File: config.mk
export PLATFORM = asap7
export DESIGN_NAME = uart_tx_io
export DESIGN_NICKNAME = d
export VERILOG_FILES = /design/src/rtl/uart_tx_io.sv
export SDC_FILE = /design/constraint.sdc
export NUM_CORES = 1
export LEC_CHECK = 0
export BUFFER_PORTS_ARGS = -buffer_cell BUFx2_ASAP7_75t_R
export CORE_AREA = 1 1 16.5 16.7
export CORNER = TC
export CTS_CLUSTER_DIAMETER = 25
export DETAILED_ROUTE_END_ITERATION = 10
export DIE_AREA = 0 0 17.5 17.7
export PLACE_DENSITY_LB_ADDON = 0.12
export RECOVER_POWER = 25
export SETUP_SLACK_MARGIN = 2.0
export SYNTH_ARGS = -nofsm -noshare
export SYNTH_HDL_FRONTEND = slang
export SYNTH_SLANG_ARGS = --single-unit
File: constraint.sdc
# times in ps, capacitances in fF
create_clock -name clk -period 560 [get_ports clk]
set_input_delay 168 -clock clk [delete_from_list [all_inputs] [get_ports clk]]
set_output_delay 168 -clock clk [all_outputs]
set_load 5 [all_outputs]
File: src/rtl/uart_tx_io.sv
// Memory-mapped UART transmitter: CPU pushes bytes into a FIFO over the IO bus,
// and an FSM shifts them out on tx as 8N1 frames, LSB first, back-to-back.
module uart_tx_io #(
  parameter int BAUD_DIV   = 200,
  parameter int FIFO_DEPTH = 16,
  parameter int CNT_W      = 5
) (
  input  logic        clk,
  input  logic        rst,
  input  logic        uartwrite,
  input  logic        uartread,
  input  logic        uartcs,
  input  logic [1:0]  uartaddr,
  input  logic [15:0] uartwdata,
  output logic [15:0] uartrdata,
  output logic        tx
);

  localparam int PTR_W = CNT_W - 1;
  localparam int BC_W  = $clog2(BAUD_DIV);

  typedef enum logic [1:0] {
    S_IDLE  = 2'd0,
    S_START = 2'd1,
    S_DATA  = 2'd2,
    S_STOP  = 2'd3
  } state_e;

  state_e            state_q, state_d;
  logic [BC_W-1:0]   bit_cnt_q, bit_cnt_d;
  logic [2:0]        bit_idx_q, bit_idx_d;
  logic [7:0]        shift_q, shift_d;
  logic              tx_q, tx_d;

  logic [7:0]        mem_q [FIFO_DEPTH];
  logic [PTR_W-1:0]  wr_ptr_q, wr_ptr_d;
  logic [PTR_W-1:0]  rd_ptr_q, rd_ptr_d;
  logic [CNT_W-1:0]  count_q, count_d;
  logic              ovf_q, ovf_d;

  logic              fifo_full;
  logic              fifo_empty;
  logic              push_req;
  logic              push_ok;
  logic              clr_ovf;
  logic              pop;
  logic              bit_last;
  logic [7:0]        fifo_head;

  // Only the low byte of the write bus carries data.
  logic              unused_wdata;
  assign unused_wdata = ^uartwdata[15:8];

  // Bus handshake: a push is a single-cycle valid (cs & write & addr 0) with no
  // ready; a push that finds the FIFO full is dropped and latched as overflow.
  assign push_req   = uartcs & uartwrite & (uartaddr == 2'b00);
  assign clr_ovf    = uartcs & uartwrite & (uartaddr == 2'b10);
  assign fifo_full  = (count_q == CNT_W'(FIFO_DEPTH));
  assign fifo_empty = (count_q == '0);
  assign push_ok    = push_req & ~fifo_full;
  assign bit_last   = (bit_cnt_q == BC_W'(BAUD_DIV - 1));
  assign fifo_head  = mem_q[rd_ptr_q];

  always_comb begin
    state_d   = state_q;
    bit_cnt_d = bit_cnt_q;
    bit_idx_d = bit_idx_q;
    shift_d   = shift_q;
    pop       = 1'b0;
    tx_d      = 1'b1;
    case (state_q)
      S_IDLE: begin
        if (!fifo_empty) begin
          pop       = 1'b1;
          shift_d   = fifo_head;
          bit_cnt_d = '0;
          bit_idx_d = '0;
          state_d   = S_START;
        end
      end
      S_START: begin
        if (bit_last) begin
          bit_cnt_d = '0;
          bit_idx_d = '0;
          state_d   = S_DATA;
        end else begin
          bit_cnt_d = bit_cnt_q + BC_W'(1);
        end
      end
      S_DATA: begin
        if (bit_last) begin
          bit_cnt_d = '0;
          if (bit_idx_q == 3'd7) begin
            state_d = S_STOP;
          end else begin
            bit_idx_d = bit_idx_q + 3'd1;
          end
        end else begin
          bit_cnt_d = bit_cnt_q + BC_W'(1);
        end
      end
      S_STOP: begin
        if (bit_last) begin
          bit_cnt_d = '0;
          // Chain straight into the next start bit when more data is queued.
          if (!fifo_empty) begin
            pop       = 1'b1;
            shift_d   = fifo_head;
            bit_idx_d = '0;
            state_d   = S_START;
          end else begin
            state_d = S_IDLE;
          end
        end else begin
          bit_cnt_d = bit_cnt_q + BC_W'(1);
        end
      end
      default: state_d = S_IDLE;
    endcase

    // tx is registered, so it is derived from the state being entered.
    case (state_d)
      S_START: tx_d = 1'b0;
      S_DATA:  tx_d = shift_d[bit_idx_d];
      default: tx_d = 1'b1;
    endcase
  end

  always_comb begin
    wr_ptr_d = wr_ptr_q;
    rd_ptr_d = rd_ptr_q;
    count_d  = count_q;
    ovf_d    = ovf_q;
    if (push_ok) begin
      wr_ptr_d = wr_ptr_q + PTR_W'(1);
    end
    if (pop) begin
      rd_ptr_d = rd_ptr_q + PTR_W'(1);
    end
    case ({push_ok, pop})
      2'b10:   count_d = count_q + CNT_W'(1);
      2'b01:   count_d = count_q - CNT_W'(1);
      default: count_d = count_q;
    endcase
    if (clr_ovf) begin
      ovf_d = 1'b0;
    end
    if (push_req && fifo_full) begin
      ovf_d = 1'b1;
    end
  end

  always_ff @(posedge clk) begin
    if (rst) begin
      state_q   <= S_IDLE;
      bit_cnt_q <= '0;
      bit_idx_q <= '0;
      shift_q   <= '0;
      tx_q      <= 1'b1;
      wr_ptr_q  <= '0;
      rd_ptr_q  <= '0;
      count_q   <= '0;
      ovf_q     <= 1'b0;
    end else begin
      state_q   <= state_d;
      bit_cnt_q <= bit_cnt_d;
      bit_idx_q <= bit_idx_d;
      shift_q   <= shift_d;
      tx_q      <= tx_d;
      wr_ptr_q  <= wr_ptr_d;
      rd_ptr_q  <= rd_ptr_d;
      count_q   <= count_d;
      ovf_q     <= ovf_d;
    end
  end

  // Storage needs no reset: entries are only read once count says they are valid.
  always_ff @(posedge clk) begin
    if (push_ok) begin
      mem_q[wr_ptr_q] <= uartwdata[7:0];
    end
  end

  always_comb begin
    uartrdata = '0;
    if (uartcs && uartread && (uartaddr == 2'b10)) begin
      uartrdata[0]         = (state_q != S_IDLE);
      uartrdata[1]         = fifo_full;
      uartrdata[2]         = fifo_empty;
      uartrdata[3]         = ovf_q;
      uartrdata[4 +: CNT_W] = count_q;
    end
  end

  assign tx = tx_q;

endmodule

; ---- Word level (Yosys, flattened, before mapping)
; Memories as Yosys holds them, arrays and structs flattened. A register that Yosys moved wholly into a read port is not among the register bits.
; Cells that the tools add are included.
[op_classes]
n_addsub = 6
order_cmp = 1
eq_ne = 12
mux = 33
n_bitwise = 5
n_reduce_logical = 10
[op_table]
columns = op, count
row1 = two-way mux 8 bit, 4
row2 = one-hot mux 8 bit (2 select lines), 2
row3 = two-way mux 3 bit, 5
row4 = one-hot mux 3 bit (4 select lines), 1
row5 = "== test 2 bit, second input constant", 5
row6 = two-way mux 2 bit, 5
row7 = one-hot mux 5 bit (2 select lines), 1
row8 = two-way mux 9 bit, 1
row9 = "adder 4 x 1 -> 4 bit, second input constant", 2
row10 = "adder 8 x 1 -> 8 bit, second input constant", 1
row11 = "== test 8 bit, second input constant", 1
row12 = two-way mux 1 bit, 8
row13 = two-way mux 4 bit, 2
row14 = one-hot mux 2 bit (4 select lines), 1
row15 = "== test 2 x 1 -> 1 bit, second input constant", 3
row16 = nonzero test 2 bit, 3
row17 = "adder 5 x 1 -> 5 bit, second input constant", 1
row18 = "== test 5 bit, second input constant", 1
row19 = logical NOT 5 bit, 1
row20 = "subtractor 5 x 1 -> 5 bit, second input constant", 1
row21 = bitwise AND 1 bit, 4
row22 = logical NOT 2 bit, 2
row23 = "less-than comparator 3 x 4 -> 1 bit, second input constant", 1
row24 = one-hot mux 1 bit (2 select lines), 2
row25 = other kinds (7), 9
[totals]
ff_bits = 36
mem_bits_rw = 128
inputBits = 23
output_inout_bits = 17
elab_cells = 77
mem_count = 1
[mem_list]
columns = name, depth, width, rd, rd_ports_with_merged_regs, wr, line
row1 = mem_q, 16, 8, 1, 1, 1, 35  ; logic [7:0] mem_q [FIFO_DEPTH];

; ---- Depth between registers and ports, before layout
; Gate-level depths: netlist (run 1).
[depth]
ltp_word = 7
mapped_depth = 15
mapped_depth_nobuf = 12

; ---- Worst setup path after synthesis (run 1)
; Ideal clock, no wire load.
[synth_timing]
path_type = input to register
from = in uartwrite
to = reg count_q[3]
setup_ps = 17.2
arrival_time_ps = 472.2
path_slack_ps = 70.6
stages = 13
n_path_buf = 2
path_cell_list = INVx1 OR5x1 BUFx2 BUFx2 NAND2x1 FAx1 INVx1 FAx1 INVx1 AND3x1 AO21x1 XNOR2x2 AND2x2
[synth_between]
elab_chain_cells = 5
[synth_lines]
columns = item, line
row1 = from (decl), 10  ; input logic uartwrite,
row2 = bitwise AND 1 bit (*) (2 in a row), 56  ; assign push_req = uartcs & uartwrite & (uartaddr == 2'b00);
row3 = bitwise AND 1 bit (*), 60  ; assign push_ok = push_req & ~fifo_full;
row4 = == test 2 x 1 -> 1 bit / == test 2 bit (equally long branches), 140  ; case ({push_ok, pop})
row5 = one-hot mux 5 bit (2 select lines) / nonzero test 2 bit (equally long branches), n/a
row6 = to (signal assigned), 172  ; count_q <= count_d;
row7 = to (decl), 38  ; logic [CNT_W-1:0] count_q, count_d;
; Every way passes the cells marked *; elsewhere a longest branch is shown, timed or not.
; A chain may end at the register's enable or synchronous reset.

; ---- Worst setup path in the final report (run 1)
[layout_timing]
from = reg count_q[2]
to = out uartrdata[2]
[layout_between]
elab_chain_cells = 2
[layout_lines]
columns = item, line
row1 = logical NOT 5 bit, 59  ; assign fifo_empty = (count_q == '0);
row2 = two-way mux 9 bit, 186  ; if (uartcs && uartread && (uartaddr == 2'b10)) begin
row3 = to (decl), 15  ; output logic [15:0] uartrdata,
; No other way between the ends.

==> results of run 1 <==
[final timing paths]
check                                 start                      end  cells after the start
setup / recovery    count_q[2]$_SDFFE_PP0P_             uartrdata[2]                      3
hold / removal        shift_q[2]$_SDFF_PP0_    shift_q[2]$_SDFF_PP0_                      1
setup reg to reg  bit_cnt_q[0]$_SDFFE_PP0P_  count_q[3]$_SDFFE_PP0P_                     12
hold reg to reg       shift_q[2]$_SDFF_PP0_    shift_q[2]$_SDFF_PP0_                      1
[area by class of cell]
type	instances	area [um2]	share of cell area, %
tie cells	7	0.306	0.246
flip-flops and latches	168	49.0	39.4
clock buffers	24	5.10	4.10
clock inverters	6	0.583	0.469
repair buffers	33	2.57	2.06
multi-input cells	618	61.0	49.0
inverters	60	2.64	2.12
well taps	114	3.32	2.67
[synthesized netlist by cell type (3+ instances only)]
cell / number
AOI211x1: 8
DFFHQNx1: 168
OR3x1: 26
BUFx2: 74
AO221x1: 4
OAI21x1: 10
AOI21x1: 11
AND2x2: 47
AND5x1: 4
OR2x2: 19
NAND2x1: 150
XNOR2x2: 6
OA21x2: 118
AND3x1: 13
AOI22x1: 3
AO21x1: 75
OA33x2: 3
INVx1: 60
OR4x1: 9
OR5x1: 7
OA211x2: 46
NOR2x1: 44
[cell usage in the layout, fill, tap and decap left out, drive strengths merged, types with 8 or more instances in the layout]
cell and instances:
AND2 47, AND3 13, AO21 75, OAI21 10, INV 66, OR4 9
NOR2 44, OA211 46, AOI21 11, OR3 26, BUF 57, AOI211 8
DFFHQN 168, OA21 118, OR2 19, NAND2 150
[where the power goes]
part           internal [W]  total (W)  switching [W]
sequential         0.000411   0.000445      0.0000339
combinational      0.000170   0.000344       0.000173
clock              0.000196   0.000335       0.000139
total              0.000777    0.00112       0.000346
[state kept, by name, summed over array words and instances, names as in the netlist, named ones only]
name	flops
bit_idx_q	3
ovf_q	1
count_q	5
shift_q	8
rd_ptr_q	4
bit_cnt_q	8
state_q	2
tx	1
mem_q	128
wr_ptr_q	4
[through the flow]
step,utilization (%),power [W]
after floorplan,-,0.000765
after global placement,50.0,0.000798
after detailed placement,50.0,0.000802
after CTS,52.4,0.00113
after global routing,52.4,0.00115
final,52.4,0.00112
[routing by layer]
metal / track usage (%) / part of all wire [%] / up-vias
M1: - / - / 3059
M2: 20.4 / 41 / 4334
M3: 18.4 / 51 / 308
M7: 0 / 0 / -
M5: 1.44 / 1.1 / 0
M6: 0 / 0 / 0
M4: 2.08 / 6.4 / 26
[kinds of logic after synthesis]
| kind of cell | after synthesis |
|---|---|
| adder cells (fa/ha/maj) | 2 |
| other | 1 |
| AND/OR/NAND/NOR | 322 |
| buffers and inverters | 138 |
| AO/OA/AOI/OAI | 286 |
| XOR/XNOR | 8 |
| flip-flops | 168 |
==> run_results.csv, run 1 <==
group,metric,value,unit
cts,clkLatencyLatePin,88,ps
place,port_buffers,24,
critical_path,critPathKind,"reg -> out",
critical_path,critPathTopFamily,"simple AND/OR/NAND/NOR gates",
critical_path,rrSetupSlack,97,ps
power,ir_drop,3950,uV
yosys,synth_top_flop_cell,"DFFHQNx1",
cts,htree_num_levels,4,
yosys,synth_compound_area_share,25.8,%
cts,cts.hold.buffers_added,0,
layout,nFillCells,1218,
yosys,yosys_warnings,1,
drt,drt-pass1-iter-count,4,
grt,track_usage,8.75,%
critical_path,required,392,ps
yosys,yosysTopAreaCell,"DFFHQNx1",
min_path,hold_class,"reg -> reg",
yosys,synth_area_leaders,"DFFHQNx1, NAND2x1, OA21x2, AO21x1, BUFx2",
timing,rsz0062_at_grt,"no",
critical_path,crit_fanout,9,
job,cap_violations,0,
cts,clkSinkCount,168,
timing,fin_crit_sh,85.0,%
cts,postCtsSetupBuffers,0,
yosys,synth-seq-cells,168,
timing,maxSlewViolCount,0,
critical_path,slowest_stage,"DFFHQNx1",
critical_path,arrival,308,ps
timing,finalHoldViolCount,0,
grt,grt_overflow_total,0,
yosys,synth-simple-area-share,24.2,%
drt,ant_nets,0,
place,dp_hpwl,1460,um
yosys,synth_seq_area_share,41.4,%
timing,finalSetupTns,0,ps
critical_path,crit_path_end_kind,"primary output",
yosys,synth_xor_area_share,1.08,%
cts,cts_root_buffer,"BUFx4",
yosys,syn_area,118,um2
floorplan,io_pins,40,
place,place_area,119,um2
drt,drc,0,
drt,m2Wirelength,920,um
drt,via_per_inst,7.50,
critical_path,cp-start-kind,"flop",
timing,fin_crit,476,ps
floorplan,dieArea,310,um2
yosys,synth_comb_area_leader,"compound AO/OA/AOI/OAI gates",
cts,cts_tree,"done",
cts,cts_inserted_buffers,17,
layout,stdcell_area,124,um2
drt,dr_wl_m3,1130,um
power,power_density,9020,nW/um2
layout,area_growth,5.08,%
place,place_congestion,0.529,
power,p_leak,118,nW
layout,fin_nets,930,
drt,wl_per_cell,2.15,um
yosys,synthArstFlopShare,0,%
layout,final_cells,1030,
yosys,syn_inst,925,
floorplan,start_util,49.8,%
critical_path,path_cells,"AND5x1, AND2x2, BUFx2",
cts,ctsResizeCount,0,
status,status,"finished clean",
timing,whs,60.1,ps
cts,cts.clk_slew.worst_paths,17,ps
layout,drive_gt1_share,33.7,%
timing,finalSetupViolCount,0,
floorplan,coreArea,238,um2
floorplan,die_x,17.5,um
drt,m4WireLength,141,um
place,pre_cts_slack,34.0,ps
timing,skew,10.6,ps
place,placedCellCount,1000,
floorplan,die_h,17.7,um
grt,grt_pass1_vias,7189,
drt,drt_iter0_drc,138,
grt,grt_start_max_net_pins,54,
drt,routed_wl,2220,um
yosys,synth_top_area_share,41.4,%
yosys,synth_area_per_cell,0.128,um2
yosys,synth_adder_area_share,0.345,%
timing,relSlewSlack,48.4,%
critical_path,critPathBufInv,1,
timing,worstMarginPinSlew,165,ps
grt,grt_pass1_wl,3530,um
timing,timing.final.ws_setup,83.7,ps
layout,antenna_cells,0,
drt,vias,7727,
floorplan,rows,57,
yosys,ys_types,36,
critical_path,slowest_delay,82,ps
timing,max_freq,2.10,GHz
cts,clk_path_buf_depth,2,
(Power assumes the default switching activity.)
==> run 2, diff against run 1 <==
--- a/config.mk
+++ b/config.mk
@@ -12,7 +12,6 @@
 export DETAILED_ROUTE_END_ITERATION = 10
 export DIE_AREA = 0 0 17.5 17.7
 export PLACE_DENSITY_LB_ADDON = 0.12
-export RECOVER_POWER = 25
 export SETUP_SLACK_MARGIN = 2.0
 export SYNTH_ARGS = -nofsm -noshare
 export SYNTH_HDL_FRONTEND = slang
==> run 2 against run 1 <==
Net effect:
- count of clock-buffer cells in the layout unchanged
- via count unchanged
- utilization about the same
- global-route usage unchanged
- maximum frequency unchanged
- sequential share of layout area about the same
- non-clock buffer count unchanged
- critical endpoint unchanged
- largest cell class unchanged
- highest routed layer unchanged
==> run_results.csv, run 2 (same netlist as run 1, synthesis figures left out) <==
group,metric,value,unit
critical_path,cp-start-kind,"flop",
layout,final_common_cell,"DFFHQNx1",
cts,postCtsSetupBuffers,0,
floorplan,coreArea,238,um2
cts,clkLatencyLatePin,88,ps
floorplan,die_h,17.7,um
grt,track_usage,8.75,%
min_path,hold_path_depth,1,
cts,clkSinkCount,168,
drt,wl_per_cell,2.15,um
layout,drive_gt1_share,33.8,%
drt,drt_iter0_drc,138,
floorplan,start_util,49.8,%
layout,stdcell_area,125,um2
cts,htree_num_levels,4,
place,port_buffers,24,
critical_path,rr_startpoint,"bit_cnt_q[0]$_SDFFE_PP0P_",
place,place_area,119,um2
drt,ant_nets,0,
power,p_leak,119,nW
drt,drc,0,
drt,via_per_inst,7.50,
layout,area_growth,5.12,%
critical_path,arrival,308,ps
power,ir_drop,3950,uV
cts,clk_path_buf_depth,2,
job,cap_violations,0,
min_path,min_to,"shift_q[2]$_SDFF_PP0_",
timing,max_freq,2.10,GHz
layout,antenna_cells,0,
timing,relSlewSlack,49.0,%
critical_path,crit_path_end_kind,"primary output",
timing,fin_crit,476,ps
layout,reg.largest.list,"mem_q (128), bit_cnt_q (8), shift_q (8)",
drt,drt-pass1-iter-count,4,
drt,vias,7727,
layout,layout_common_cells,"DFFHQNx1, NAND2x1, OA21x2",
timing,worstMarginPinSlew,163,ps
critical_path,reg2reg_depth,12,
critical_path,crit_fanout,9,
critical_path,cp-startpoint,"count_q[2]$_SDFFE_PP0P_",
layout,top_register,"mem_q",
min_path,hold_start,"shift_q[2]$_SDFF_PP0_",
floorplan,rows,57,
timing,finalSetupViolCount,0,
min_path,hold_class,"reg -> reg",
timing,finalHoldViolCount,0,
drt,routed_wl,2220,um
critical_path,r2r_end,"count_q[3]$_SDFFE_PP0P_",
layout,fin_nets,930,
timing,finalSetupTns,0,ps
cts,cts.clk_slew.worst_paths,17,ps
cts,cts_root_buffer,"BUFx4",
power,power_density,9030,nW/um2
cts,cts.hold.buffers_added,0,
critical_path,rrSetupSlack,97,ps
timing,rsz0062_at_grt,"no",
floorplan,io_pins,40,
cts,cts_inserted_buffers,17,
cts,cts_tree,"done",
critical_path,required,392,ps
floorplan,dieArea,310,um2
cts,ctsResizeCount,0,
grt,grt_overflow_total,0,
place,place_congestion,0.529,
grt,grt_pass1_vias,7189,
layout,largest_reg_flops,128,
status,status,"finished clean",
floorplan,die_x,17.5,um
grt,grt_start_max_net_pins,54,
grt,grt_pass1_wl,3530,um
timing,fin_crit_sh,85.0,%
timing,skew,10.6,ps
place,dp_hpwl,1460,um
critical_path,critPathKind,"reg -> out",
timing,maxSlewViolCount,0,
==> run 2: cell count changes in the layout (fill, tap and decap cells not counted) <==
cell	change
BUFx3	+2
DFFHQNx1	-1
BUFx2	-2
DFFHQNx2	+1
==> run 2: worst max-delay path, stage by stage, from the launching register on <==
cell and delay (ps):
DFFHQNx1 82, AND5x1 77, AND2x2 33, BUFx2 27
==> run 2: power breakdown <==
group / leakage [nW] / internal, W / switching (W)
clock: 8.37 / 0.000196 / 0.000139
combinational: 73.7 / 0.000171 / 0.000173
sequential: 36.5 / 0.000411 / 0.0000340
total: 119 / 0.000778 / 0.000346
==> run 2: how the worst max path moves through the flow <==
stage	end	slack [ps]
2_1_floorplan	count_q[3]$_SDFFE_PP0P_	71
3_3_place_gp	count_q[3]$_SDFFE_PP0P_	40
3_5_place_dp	count_q[3]$_SDFFE_PP0P_	34
4_1_cts	uartrdata[2]	85
5_1_grt	uartrdata[2]	74
6_report	uartrdata[2]	84
==> run 2: per-stage QoR <==
stage          std cells  setup slack, ps  utilization, %  total power [W]  hold slack (ps)
6_report            1030             83.7            52.4          0.00112             60.1
3_3_place_gp        1000             40.2            50.0         0.000798             58.7
2_1_floorplan        931             70.6               -         0.000765             56.3
5_1_grt             1030             73.8            52.4          0.00116             63.7
3_5_place_dp        1000             34.0            50.0         0.000802             60.4
4_1_cts             1030             85.0            52.4          0.00113             60.8
==> run 2: layer usage <==
metal / global-route usage (%) / share of wire [%] / up-vias / wire length (um)
M1: - / - / 3059 / -
M2: 20.4 / 41 / 4334 / 920
M3: 18.4 / 51 / 308 / 1130
M4: 2.08 / 6.4 / 26 / 141
M5: 1.44 / 1.1 / 0 / 25
M6: 0 / 0 / 0 / 0
M7: 0 / 0 / - / 0
==> run 2: area by class of cell <==
cell class              count  area, um2
fillers                  1215        113
multi-input cells         618       61.0
flip-flops and latches    168       49.0
clock buffers              24       5.10
well taps                 114       3.32
inverters                  60       2.64
repair buffers             33       2.60
clock inverters             6      0.583
tie cells                   7      0.306
